<file path="config.mk">
export PLATFORM = asap7
export DESIGN_NAME = fetch_pcgen
export DESIGN_NICKNAME = d
export VERILOG_FILES = /design/src/rtl/fetch_pkg.sv /design/src/rtl/fetch_redir_arb.sv /design/src/rtl/fetch_pcgen.sv
export SDC_FILE = /design/constraint.sdc
export NUM_CORES = 1
export LEC_CHECK = 0
export ABC_AREA = 1
export BUFFER_PORTS_ARGS = -buffer_cell BUFx4_ASAP7_75t_R
export CAP_MARGIN = 20
export CORE_MARGIN = 1.5
export CORE_UTILIZATION = 45
export CORNER = WC
export CTS_CLUSTER_DIAMETER = 50
export DETAILED_ROUTE_END_ITERATION = 8
export PLACE_DENSITY = 0.7
export SLEW_MARGIN = 20
export SYNTH_ARGS = -nofsm -noshare
export SYNTH_HDL_FRONTEND = slang
export SYNTH_SLANG_ARGS = --single-unit
</file>
<file path="constraint.sdc">
# times in ps, capacitances in fF
create_clock -name clk_core -period 580 [get_ports clk_core]
set_input_delay 87 -clock clk_core [delete_from_list [all_inputs] [get_ports clk_core]]
set_output_delay 87 -clock clk_core [all_outputs]
set_load 2 [all_outputs]
</file>
<file path="src/rtl/fetch_pkg.sv">
// Shared types and constants for the fetch0 address generator.
package fetch_pkg;

  localparam int unsigned ADDR_W          = 30;
  localparam int unsigned ASID_W          = 9;
  localparam int unsigned MAX_FETCH_WORDS = 8;
  localparam int unsigned MAX_EPOCH_BITS  = 8;
  localparam int unsigned OFF_W           = 3;

  // Redirect source priority: lower index wins.
  typedef enum int unsigned {
    REDIR_CSR = 0,
    REDIR_DE  = 1
  } redir_src_e;

  typedef enum logic [1:0] {
    ST_RUN     = 2'd0,
    ST_HOLD    = 2'd1,
    ST_INHIBIT = 2'd2
  } fe0_state_e;

  typedef struct packed {
    logic [ADDR_W-1:0]          addr;
    logic [MAX_FETCH_WORDS-1:0] mask;
    logic [MAX_EPOCH_BITS-1:0]  epoch;
    logic                       spec;
  } fetch_req_t;

  // Words at or above the entry offset within the block are live.
  function automatic logic [MAX_FETCH_WORDS-1:0] word_mask(input logic [OFF_W-1:0] off);
    return ~((MAX_FETCH_WORDS'(1) << off) - MAX_FETCH_WORDS'(1));
  endfunction

endpackage

</file>
<file path="src/rtl/fetch_redir_arb.sv">
// Fixed-priority one-hot select over redirect sources; index 0 wins.
module fetch_redir_arb #(
  parameter int unsigned N = 2
) (
  input  logic [N-1:0] valid,
  output logic [N-1:0] grant,
  output logic         any
);

  always_comb begin
    grant = '0;
    any   = 1'b0;
    for (int i = 0; i < int'(N); i++) begin
      if (valid[i] && !any) begin
        grant[i] = 1'b1;
        any      = 1'b1;
      end
    end
  end

endmodule

</file>
<file path="src/rtl/fetch_pcgen.sv">
// Fetch0 address generator: one aligned multi-word icache request per cycle,
// prioritised redirects with stall buffering, epoch and speculation tagging.
module fetch_pcgen
  import fetch_pkg::*;
#(
  parameter int unsigned FETCH_WORDS  = 2,
  parameter int unsigned NUM_REDIRECT = 2,
  parameter int unsigned EPOCH_BITS   = 3,
  parameter logic [31:0] RESET_PC     = 32'h0000_0000
) (
  input  logic                           clk_core,
  input  logic                           reset,
  input  logic                           fe1_stall,
  input  logic                           csr_fe_inhibit,
  input  logic [31:0]                    csr_satp,
  input  logic [NUM_REDIRECT-1:0]        redir_valid,
  input  logic [NUM_REDIRECT*ADDR_W-1:0] redir_pc,
  input  logic [NUM_REDIRECT-1:0]        redir_spec,
  input  logic                           spec_resolve,
  output logic                           fe0_read_req,
  output logic                           fe0_valid,
  output logic [ADDR_W-1:0]              fe0_read_addr,
  output logic [FETCH_WORDS-1:0]         fe0_read_mask,
  output logic [ASID_W-1:0]              fe0_read_asid,
  output logic [EPOCH_BITS-1:0]          fe0_epoch,
  output logic                           fe0_speculative
);

  localparam logic [ADDR_W-1:0] BLK_MASK = ADDR_W'(FETCH_WORDS - 1);

  fe0_state_e              state_q, state_d;
  logic [ADDR_W-1:0]       pc_q, pc_d;
  logic [ADDR_W-1:0]       pend_pc_q, pend_pc_d;
  logic                    pend_valid_q, pend_valid_d;
  logic                    pend_spec_q, pend_spec_d;
  logic [EPOCH_BITS-1:0]   epoch_q, epoch_d;
  logic                    spec_q, spec_d;

  logic [NUM_REDIRECT-1:0] sel_grant;
  logic                    sel_any;
  logic [ADDR_W-1:0]       sel_pc;
  logic                    sel_spec;
  logic                    have_pend;
  logic                    issue;
  logic [ADDR_W-1:0]       target;
  logic [ADDR_W-1:0]       blk_addr;
  logic [OFF_W-1:0]        off;
  fetch_req_t              req;

  fetch_redir_arb #(.N(NUM_REDIRECT)) u_arb (
    .valid (redir_valid),
    .grant (sel_grant),
    .any   (sel_any)
  );

  // One-hot mux of the winning source's target and speculative bit.
  always_comb begin
    sel_pc   = '0;
    sel_spec = 1'b0;
    for (int i = 0; i < int'(NUM_REDIRECT); i++) begin
      if (sel_grant[i]) begin
        sel_pc   = redir_pc[i*ADDR_W +: ADDR_W];
        sel_spec = redir_spec[i];
      end
    end
  end

  always_comb begin
    state_d      = ST_RUN;
    pc_d         = pc_q;
    pend_pc_d    = pend_pc_q;
    pend_valid_d = pend_valid_q;
    pend_spec_d  = pend_spec_q;
    epoch_d      = epoch_q;
    spec_d       = spec_q;
    req          = '0;

    have_pend = pend_valid_q && (state_q != ST_RUN);
    issue     = ~fe1_stall & ~csr_fe_inhibit & ~reset;
    target    = sel_any ? sel_pc : (have_pend ? pend_pc_q : pc_q);
    blk_addr  = target & ~BLK_MASK;
    off       = OFF_W'(target & BLK_MASK);

    // A live redirect bumps the epoch; resolve only clears non-redirect speculation.
    if (sel_any) begin
      epoch_d = epoch_q + EPOCH_BITS'(1);
      spec_d  = sel_spec;
    end else begin
      spec_d      = (have_pend ? pend_spec_q : spec_q) & ~spec_resolve;
      pend_spec_d = pend_spec_q & ~spec_resolve;
    end

    if (issue) begin
      pc_d         = blk_addr + ADDR_W'(FETCH_WORDS);
      pend_valid_d = 1'b0;
    end else if (sel_any) begin
      pend_valid_d = 1'b1;
      pend_pc_d    = sel_pc;
      pend_spec_d  = sel_spec;
    end

    if (csr_fe_inhibit) begin
      state_d = ST_INHIBIT;
    end else if (pend_valid_d) begin
      state_d = ST_HOLD;
    end

    req.addr = blk_addr;
    if (!reset) begin
      req.mask  = word_mask(off);
      req.epoch = MAX_EPOCH_BITS'(epoch_d);
      req.spec  = spec_d;
    end
  end

  always_ff @(posedge clk_core) begin
    if (reset) begin
      state_q      <= ST_RUN;
      pc_q         <= RESET_PC[31:2];
      pend_pc_q    <= '0;
      pend_valid_q <= 1'b0;
      pend_spec_q  <= 1'b0;
      epoch_q      <= '0;
      spec_q       <= 1'b0;
    end else begin
      state_q      <= state_d;
      pc_q         <= pc_d;
      pend_pc_q    <= pend_pc_d;
      pend_valid_q <= pend_valid_d;
      pend_spec_q  <= pend_spec_d;
      epoch_q      <= epoch_d;
      spec_q       <= spec_d;
    end
  end

  assign fe0_read_req    = issue;
  assign fe0_valid       = issue;
  assign fe0_read_addr   = req.addr;
  assign fe0_read_mask   = req.mask[FETCH_WORDS-1:0];
  assign fe0_read_asid   = csr_satp[30:22];
  assign fe0_epoch       = req.epoch[EPOCH_BITS-1:0];
  assign fe0_speculative = req.spec;

  // Struct upper lanes and non-ASID satp bits are intentionally dropped.
  logic unused_bits;
  assign unused_bits = ^{req, csr_satp[31], csr_satp[21:0]};

endmodule

</file>
Word-level counts from Yosys, hierarchy flattened

Index checks and enable logic that the tools add are counted.

Add/sub/neg operators: 3
Shifts and indexed selects: 1
Mux-type cells: 20
Bitwise logic cells: 10
Reduce and logical (&&, ||, !) cells: 6

Operators with widths:

| cell                  | count |
|---|---|
| $mux 30               | 4 |
| $add 30x2->30 const B | 1 |
| $mux 1                | 13 |
| $mux 11               | 1 |
| $not 1->1             | 5 |
| $and 1x1->1           | 4 |
| $add 3x1->3 const B   | 1 |
| $mux 3                | 1 |
| $logic_and 1x1->1     | 2 |
| $mux 2                | 1 |
| $not 2->2             | 1 |
| $reduce_and 2->1      | 1 |
| $reduce_bool 2->1     | 1 |
| $reduce_or 2->1       | 1 |
| $shl 1x1->2 const A   | 1 |
| $sub 2x2->2 const B   | 1 |
| $logic_not 1->1       | 1 |

Flip-flop bits (word level): 68
Input port bits: 101
Output and inout bits: 47
Word-level logic and storage cells: 48

Logic depth before layout (Yosys ltp)

Gate-level depths: netlist (run 1).

Depth in word-level cells: 10
Gate-level depth with buffers: 15
Depth with buffers taken out: 13

By module

Synthesis (run 1) repeated with hierarchy kept, for this count alone.

Cell total of the unflattened synthesis: 727
Area total of the unflattened synthesis: 81.546 um^2

Modules (own cells, without submodules):

| module          | instances | cells an instance | area an instance (um^2) | sequential area each (um^2) |
|---|---|---|---|---|
| fetch_pcgen     | 1         | 722               | 81.065                  | 19.537 |
| fetch_redir_arb | 1         | 5                 | 0.481                   | 0.000 |

Worst setup path before layout (run 1)

OpenSTA, ideal clock, no wires.

Kind: reg2reg
From: register pend_valid_q
To: register pc_q[27]
Setup time: 30.0 ps
Arrival: 514.6 ps
Required time: 550.0 ps
Setup slack: 35.5 ps
Stages on the path, launching flop included: 14
Path buffers: 2
Period minus slack after synthesis: 544.5 ps
Path through: DFFHQNx1 AOI21x1 BUFx4f BUFx4f AOI21x1 AOI21x1 NOR2x1 NAND2x1 NOR2x1 NAND2x1 INVx1 NAND2x1 NAND2x1 AOI21x1

Longest elaborated chain between the ends: 4

RTL lines:

| element                  | RTL line           | source |
|---|---|---|
| start: declaration       | fetch_pcgen.sv:34  | `logic pend_valid_q, pend_valid_d;` |
| start signal: assignment | fetch_pcgen.sv:129 | `pend_valid_q <= pend_valid_d;` |
| $logic_and 1x1->1        | fetch_pcgen.sv:78  | `have_pend = pend_valid_q && (state_q != ST_RUN);` |
| $mux 30 (2 in series)    | fetch_pcgen.sv:80  | `target = sel_any ? sel_pc : (have_pend ? pend_pc_q : pc_q);` |
| $add 30x2->30            | fetch_pcgen.sv:94  | `pc_d = blk_addr + ADDR_W'(FETCH_WORDS);` |
| end signal: assignment   | fetch_pcgen.sv:119 | `pc_q <= RESET_PC[31:2];` |
| end signal: assignment   | fetch_pcgen.sv:127 | `pc_q <= pc_d;` |
| end: declaration         | fetch_pcgen.sv:32  | `logic [ADDR_W-1:0] pc_q, pc_d;` |

Every way passes these cells.
A chain may end at the register's enable or synchronous reset.

Worst setup path after layout (run 1)

From: register pend_valid_q
To: output fe0_speculative

Longest elaborated chain between the ends: 5

RTL lines:

| element           | RTL line           | source |
|---|---|---|
| $logic_and 1x1->1 | fetch_pcgen.sv:78  |  |
| $mux 1            | fetch_pcgen.sv:89  | `spec_d = (have_pend ? pend_spec_q : spec_q) & ~spec_resolve;` |
| $and 1x1->1       | fetch_pcgen.sv:89  |  |
| $mux 1            | fetch_pcgen.sv:85  | `if (sel_any) begin` |
| $mux 11           | fetch_pcgen.sv:109 | `if (!reset) begin` |
| end: declaration  | fetch_pcgen.sv:26  | `output logic fe0_speculative` |

Every way passes these cells.

==> results.cfg, run 1 <==
[drt]
first_pass_iters = 4
ant_nets = 0
route.m4.wl_um = 153
wl_m3_um = 889
vias = 6092
drc = 0
wl_m2_um = 660
vias_per_cell = 6.61
drt_wl_total_um = 1770
wl_per_cell_um = 1.93
dr.first_iter.drc_count = 54

[global_route]
grt_pass1_wl_um = 2900
overflow = 0
grt.total_usage_pct = 8.36
grt_start_max_net_pins = 38
grt_pass1_vias = 6056

[sta]
clock-skew-final_ps = 6.69
drv_slew = 0
hold_viol = 0
worst_slack_ps = 19.3
timing.hold.ws_ps = 40.1
period_needed_ps = 561
setup-tns-final_ps = 0
fmax_mhz = 1780
tightest_slew_ps = 230
rsz0062_at_grt = yes
finalSetupViolCount = 0
fin_crit_sh_pct = 96.7
relSlewSlack_pct = 28.1

[setup_path]
path_buf_inv = 2
reg2reg_depth = 12
path_cells = AOI21x1 > BUFx5 > NOR2x1 > AO21x1 > AND3x1 > OA21x2 > BUFx4
slowest_delay_ps = 89
crit_family = buffers and inverters
critPathKind = register to output pin
reg2reg_from = pend_valid_q
reg2reg_slack_ps = 42
worstPathRequired_ps = 493
start_kind = register
cp_slowest_cell = DFFHQNx1
r2r-end = pc_q[23]
critPathCaptureType = output pin
worst_ep_arrival_time_ps = 474
cp_max_fo = 32

[logic_synthesis]
ys_ff_latch = 67
synth_common_cells = 107 x AOI21x1, 107 x NAND2x1, 96 x INVx1, 69 x OAI21x1, 67 x DFFHQNx1
syn_area_um2 = 79.4
yosys_warnings = 1
synthCells = 716
synth.top_cell.area_share_pct = 24.6
yosysTopAreaCell = DFFHQNx1
ys_seq_area_share_pct = 24.6
yosys-top-cells-area = DFFHQNx1 25%, AOI21x1 16%, NAND2x1 12%
synthArstFlopShare_pct = 0
syn-mean-instance-area_um2 = 0.111
synth_cell_types = 30
ys.flop_type = DFFHQNx1
syn_nets = 817

[layout]
areaGrowthSynthToFinish_pct = 18.3
drive_gt1_share_pct = 34.2
nets = 921
diodes = 0
final_util_pct = 54.8

[outcome]
status = finished, final reports clean

[die]
die_y_um = 16.3
dieWidth_um = 16.3
start_util_pct = 46.3
io_pins = 148
fp-row-count = 48
die_area_um2 = 265
core_region_area_um2 = 171

[worst_hold_path]
hold_path.startpoint = csr_fe_inhibit
hold_depth = 3
hold_path_class = input port to register
hold-path-endpoint = state_q[1]

[clocking]
cts_tree = built
clk_latency_ps = 93
htree_levels = 3
cts.sinks = 67
postCtsHoldBufs = 0
cts_buffers = 9
cts_resized = 0
cts_root_buffer = BUFx4
cts_buffer_depth = 2
cts.clk_slew.worst_paths_ps = 33
post-cts-setup-buffers = 0

[power_and_ir_drop]
power_w = 0.000316
p_leak_nw = 1090
power_density_mw_per_mm2 = 3360
peakVddDrop_uv = 1990

[placement]
io_buffer_count = 105
place_hpwl_um = 1410
gp_congestion = 0.557
dp_slack_ps = 20.2

[job]
max_cap_violations = 0
==> stage by stage <==
step	cell area, um2	std cells
floorplan	79.4	716
global placement	92.1	905
detailed placement	92.1	905
CTS	93.9	921
global route	93.9	921
finish	93.9	921
==> layout make-up <==
class	instances	area, um2
fill	941	77.6
multi-input combinational	484	50.2
sequential	67	19.5
timing repair buffer	156	14.9
inverter	101	4.53
tap	96	2.80
clock buffer	13	1.62
clock inverter	3	0.219
tie	1	0.0437
==> cell usage in the layout (no fill, tap or decap), types with 3 or more instances in the layout <==
cell type / instances
AO32x1: 4
NOR2x2: 4
AO22x1: 3
BUFx4: 114
AO21x1: 28
AND3x1: 7
BUFx5: 3
NOR2x1: 47
OR3x1: 3
AND2x2: 40
OAI21x1: 69
OAI22x1: 4
BUFx2: 44
INVx2: 6
XOR2x2: 10
BUFx6f: 5
INVx3: 4
NAND2x1: 107
OA211x2: 12
DFFHQNx1: 67
NAND2x2: 6
INVx1: 94
OR2x2: 4
AOI21x1: 107
OA21x2: 26
==> worst register-to-register path, delay by kind of cell (launching register included) <==
| kind | cells | stage delay (ps) |
|---|---|---|
| flops | 1 | 89 |
| compound gates | 5 | 156 |
| simple gates | 5 | 176 |
| buf+inv | 2 | 111 |
==> registers in the layout (all words and copies together) (netlist names) <==
signal	count
epoch_q	3
pend_valid_q	1
pc_q	29
pend_spec_q	1
spec_q	1
pend_pc_q	30
state_q	2
==> how the worst max path moves through the flow <==
stage | end | start | slack (ps) | cells after the start
floorplan | pc_q[27] | pend_valid_q | 35 | 13
global placement | pc_q[26] | redir_valid[0] | 22 | 14
detailed placement | pc_q[27] | redir_valid[0] | 20 | 14
CTS | fe0_speculative | pend_valid_q | 15 | 7
global route | fe0_speculative | pend_valid_q | -3 | 7
finish | fe0_speculative | pend_valid_q | 19 | 7
==> cells by family after synthesis <==
logic type / share of synthesized area, %
AOI/OAI and AO/OA: 35.9
DFF: 24.6
buffers and inverters: 12.1
xor gates and xnor gates: 2.22
and+or+nand+nor: 25.2
other: 0.0551
==> power by group <==
| group | internal (W) | total, W | switching [W] |
|---|---|---|---|
| combinational | 0.0000497 | 0.000109 | 0.0000583 |
| sequential | 0.000118 | 0.000125 | 0.00000717 |
| clock | 0.0000420 | 0.0000814 | 0.0000394 |
| total | 0.000210 | 0.000316 | 0.000105 |
==> layer usage <==
| layer | GRT usage [%] | vias to the layer above | share of wire, % |
|---|---|---|---|
| M1 | - | 2485 | - |
| M2 | 17.6 | 3219 | 37 |
| M3 | 17.5 | 298 | 50 |
| M4 | 2.95 | 86 | 8.6 |
| M5 | 2.22 | 4 | 3.9 |
| M6 | 0.0476 | 0 | 0 |
| M7 | 0 | - | 0 |
Power figures use the tool's default switching activity.
==> run 2, diff against run 1 <==
CORE_UTILIZATION = 56   (was 45)
PLACE_DENSITY = 0.83   (was 0.7)
==> run 2 against run 1 <==
Net effect: combinational power about the same; critical path depth unchanged; die area decreased by 16%; clock power increased by 2.8%; fmax decreased by 0.93%; final cell count decreased by 1.8%; global-route usage increased by 1.6 points; core utilization increased by 13 points; worst setup slack got worse by 5.3 ps; first-iteration DRC count increased by 74%.
==> results.cfg, run 2 (synthesis results as in run 1) <==
[clocking]
clk_latency_ps = 93
postCtsHoldBufs = 0
cts_buffer_depth = 2
htree_levels = 3
cts_buffers = 9
cts_tree = built
cts.sinks = 67
cts.clk_slew.worst_paths_ps = 33
cts_root_buffer = BUFx4

[sta]
finalSetupViolCount = 0
drv_slew = 0
rsz0062_at_grt = yes
fmax_mhz = 1770
worst_slack_ps = 14.0
setup-tns-final_ps = 0
hold_viol = 0
tightest_slew_ps = 223
clock-skew-final_ps = 5.97
period_needed_ps = 566
relSlewSlack_pct = 30.3
fin_crit_sh_pct = 97.6

[outcome]
status = finished, final reports clean

[placement]
place_hpwl_um = 1410
io_buffer_count = 105
gp_congestion = 0.557
dp.cells = 889
dp_slack_ps = 14.7

[layout]
drive_gt1_share_pct = 33.6
final_cell_mix = 115 x BUFx4, 107 x AOI21x1, 107 x NAND2x1, 94 x INVx1, 69 x OAI21x1
largest_reg_flops = 30
nets = 914
layout_commonest_cell = BUFx4
regMostFlops = pend_pc_q
areaGrowthSynthToFinish_pct = 17.4
diodes = 0
final_util_pct = 67.6
final_cells = 904
nFillCells = 753
reg_top3 = pend_pc_q (30), pc_q (29), epoch_q (3)

[setup_path]
start_kind = register
critPathCaptureType = output pin
reg2reg_slack_ps = 28
critPathKind = register to output pin
worstPathRequired_ps = 493
worst_ep_arrival_time_ps = 479
cp_max_fo = 31

[global_route]
grt_use_m4_pct = 3.36
grt_pass1_wl_um = 2950
overflow = 0
m2_usage_pct = 20.0
top_usage_layer = M3
grt.total_usage_pct = 9.96
grt_start_max_net_pins = 36
grt_pass1_vias = 6294
use_m3_pct = 21.8

[power_and_ir_drop]
peakVddDrop_uv = 1560
p_leak_nw = 1080
power_w = 0.000318
power_density_mw_per_mm2 = 3410

[die]
io_pins = 148
start_util_pct = 57.6
core_region_area_um2 = 138
die_y_um = 14.9
dieWidth_um = 14.9
die_area_um2 = 222
fp-row-count = 43

[drt]
vias_per_cell = 6.88
vias = 6216
first_pass_iters = 4
drc = 0
drt_wl_total_um = 1780
dr.first_iter.drc_count = 94
ant_nets = 0
wl_per_cell_um = 1.97

[worst_hold_path]
hold_path_class = input port to register

[job]
max_cap_violations = 0
## run 2: cell count changes in the layout (fill, tap and decap cells not counted)
cell	delta
BUFx10	+3
BUFx2	-12
BUFx3	+4
INVx3	-1
BUFx4	+1
BUFx5	-2
BUFx4f	+1
BUFx24	-1
## run 2: per-layer routing
metal	vias to the layer above	wire length (um)
M7	-	0
M5	6	72
M1	2471	-
M3	334	931
M4	78	164
M6	0	0
M2	3327	614
## run 2: through the flow
stage | hold WS, ps | cell area, um2
floorplan | 74.5 | 79.4
global placement | 76.4 | 91.3
detailed placement | 78.2 | 91.3
CTS | 16.7 | 93.2
global route | 11.8 | 93.2
finish | 18.7 | 93.2
## run 2: report_power, final
part | leakage (nW) | switching [W] | total (W) | internal (W)
Sequential | 187 | 0.00000730 | 0.000126 | 0.000118
Combinational | 857 | 0.0000583 | 0.000108 | 0.0000491
Clock | 33.5 | 0.0000390 | 0.0000837 | 0.0000446
Total | 1080 | 0.000105 | 0.000318 | 0.000212
## run 2: area by class of cell
cell class                      instances  area [um2]  area share (%)
Multi-Input combinational cell        484        50.2            53.9
Sequential cell                        67        19.5            21.0
Timing Repair Buffer                  149        14.4            15.5
Inverter                              101        4.53            4.87
Tap cell                               86        2.51            2.69
Clock buffer                           14        1.76            1.89
Clock inverter                          2       0.146           0.156
Tie cell                                1      0.0437          0.0469
## run 2: final timing paths
kind	start	end	depth (start not counted)
worst max-delay path	pend_valid_q	fe0_speculative	7
worst min register to register	pend_pc_q[25]	pend_pc_q[25]	1
worst max register to register	pend_valid_q	pc_q[23]	12
worst min-delay path	reset	state_q[1]	2
## run 2: what timing repair did
action                                  4_1_cts  5_1_grt
endpoints found under the setup margin        1        9
resized for setup                             0        1
setup buffers                                 0        0
hold endpoints to repair                      0        0
## run 2: critical path: stages (launching register included)
cell,delay [ps]
DFFHQNx1,90
AOI21x1,42
BUFx5,80
NOR2x1,30
AO21x1,38
AND3x1,28
OA21x2,37
BUFx4,41
==> run 3, diff against run 2 <==
ABC_CLOCK_PERIOD_IN_PS = 580   (was unset)
CORE_UTILIZATION = 50   (was 56)
PLACE_DENSITY = 0.76   (was 0.83)
==> run 3 against run 2 <==
Net effect: worst hold slack better by 15 ps; design area rose by 1.0%; clock skew is 0.51 ps higher; non-clock buffer count rose by 9; largest cell class unchanged.
==> results.cfg, run 3 (synthesis results as in run 1) <==
[outcome]
status = finished, final reports clean

[clocking]
cts.sinks = 67
htree_levels = 3
cts_buffers = 9
clk_latency_ps = 93
cts.clk_slew.worst_paths_ps = 31
cts_root_buffer = BUFx4
cts_buffer_depth = 2
cts_tree = built

[worst_hold_path]
hold-path-endpoint = state_q[1]
hold_depth = 2
hold_path_class = input port to register
hold_path.startpoint = reset

[power_and_ir_drop]
peakVddDrop_uv = 1230
p_leak_nw = 1100
power_density_mw_per_mm2 = 3290

[setup_path]
crit_family = compound AO/OA/AOI/OAI gates
worstPathRequired_ps = 493
worst_ep_arrival_time_ps = 467
cp_max_fo = 38
start_kind = register
path_buf_inv = 2
r2r-end = pc_q[23]
reg2reg_slack_ps = 44
cp_slowest_cell = DFFHQNx1
reg2reg_from = pend_valid_q
reg2reg_depth = 12
slowest_delay_ps = 89
critPathKind = register to output pin
path_cells = AOI21x1 > BUFx10 > NOR2x1 > AO21x1 > AND3x1 > OA21x2 > BUFx4
critPathCaptureType = output pin

[layout]
layout_commonest_cell = BUFx4
areaGrowthSynthToFinish_pct = 18.6
regMostFlops = pend_pc_q
largest_reg_flops = 30
nets = 924
final_cells = 918
diodes = 0
reg_top3 = pend_pc_q (30), pc_q (29), epoch_q (3)
drive_gt1_share_pct = 34.3
final_cell_mix = 114 x BUFx4, 107 x AOI21x1, 107 x NAND2x1, 94 x INVx1, 69 x OAI21x1

[sta]
clock-skew-final_ps = 6.48
finalSetupViolCount = 0
drv_slew = 0
tightest_slew_ps = 187
period_needed_ps = 554
setup-tns-final_ps = 0
relSlewSlack_pct = 41.6
rsz0062_at_grt = no
timing.hold.ws_ps = 33.4
fin_crit_sh_pct = 95.5
fmax_mhz = 1810
hold_viol = 0

[drt]
dr.first_iter.drc_count = 66
top_layer_used = M6
drt_wl_total_um = 1770
ant_nets = 0
vias_per_cell = 6.72
vias = 6170
route.m4.wl_um = 150
wl_m3_um = 880
first_pass_iters = 3
wl_per_cell_um = 1.93
drc = 0
wl_m2_um = 649

[global_route]
grt_start_max_net_pins = 39
overflow = 0
grt.total_usage_pct = 8.95
grt_pass1_wl_um = 2890
grt_pass1_vias = 6083

[placement]
gp_congestion = 0.563
place_hpwl_um = 1410
io_buffer_count = 105
dp.cells = 902

[die]
fp-row-count = 46
die_y_um = 15.6
dieWidth_um = 15.6
start_util_pct = 50.8
die_area_um2 = 243
core_region_area_um2 = 156
io_pins = 148

[job]
max_cap_violations = 0
## run 3: area by class of cell
cell class	count	area [um2]
Clock buffer	13	1.52
Clock inverter	1	0.0729
Fill cell	852	62.1
Inverter	101	4.56
Multi-Input combinational cell	484	50.2
Sequential cell	67	19.5
Tap cell	92	2.68
Tie cell	1	0.0437
Timing Repair Buffer	158	15.5
Timing Repair inverter	1	0.0583
## run 3: power by group
group	leakage (nW)	internal (W)	total [W]	switching, W
logic	886	0.0000504	0.000110	0.0000585
registers	187	0.000118	0.000126	0.00000722
clock network	27.2	0.0000373	0.0000743	0.0000370
## run 3: worst max path at each step
stage                   start               end  slack (ps)  cells past startpoint
2_1_floorplan    pend_valid_q          pc_q[27]          35                     13
3_3_place_gp   redir_valid[0]          pc_q[23]          32                     14
3_5_place_dp   redir_valid[0]          pc_q[23]          27                     14
4_1_cts          pend_valid_q  fe0_read_addr[1]           9                      7
5_1_grt          pend_valid_q   fe0_speculative           9                      7
6_report         pend_valid_q   fe0_speculative          26                      7
## run 3: repair_timing
item | CTS | global route
hold buffers | 0 | 0
resized for setup | 0 | 8
hold endpoints to repair | 0 | 0
setup buffers | 0 | 2
setup endpoints to repair | 2 | 12
gates cloned | 0 | 1
## run 3: layer usage
metal / track usage, % / vias up
M1: - / 2489
M2: 18.7 / 3290
M3: 18.8 / 311
M4: 3.09 / 72
M5: 2.76 / 8
M6: 0.103 / 0
M7: 0 / -
## run 3: through the flow
| step | total power, W | cell area [um2] | setup slack [ps] | utilization [%] |
|---|---|---|---|---|
| final | 0.000310 | 94.1 | 26.3 | 60.2 |
| after global routing | 0.000320 | 94.1 | 8.93 | 60.2 |
| after CTS | 0.000310 | 93.7 | 8.70 | 60.0 |
| after detailed placement | 0.000239 | 92.2 | 26.8 | 59.0 |
| after global placement | 0.000237 | 92.2 | 32.2 | 59.0 |
| after floorplan | 0.000211 | 79.4 | 35.5 | - |
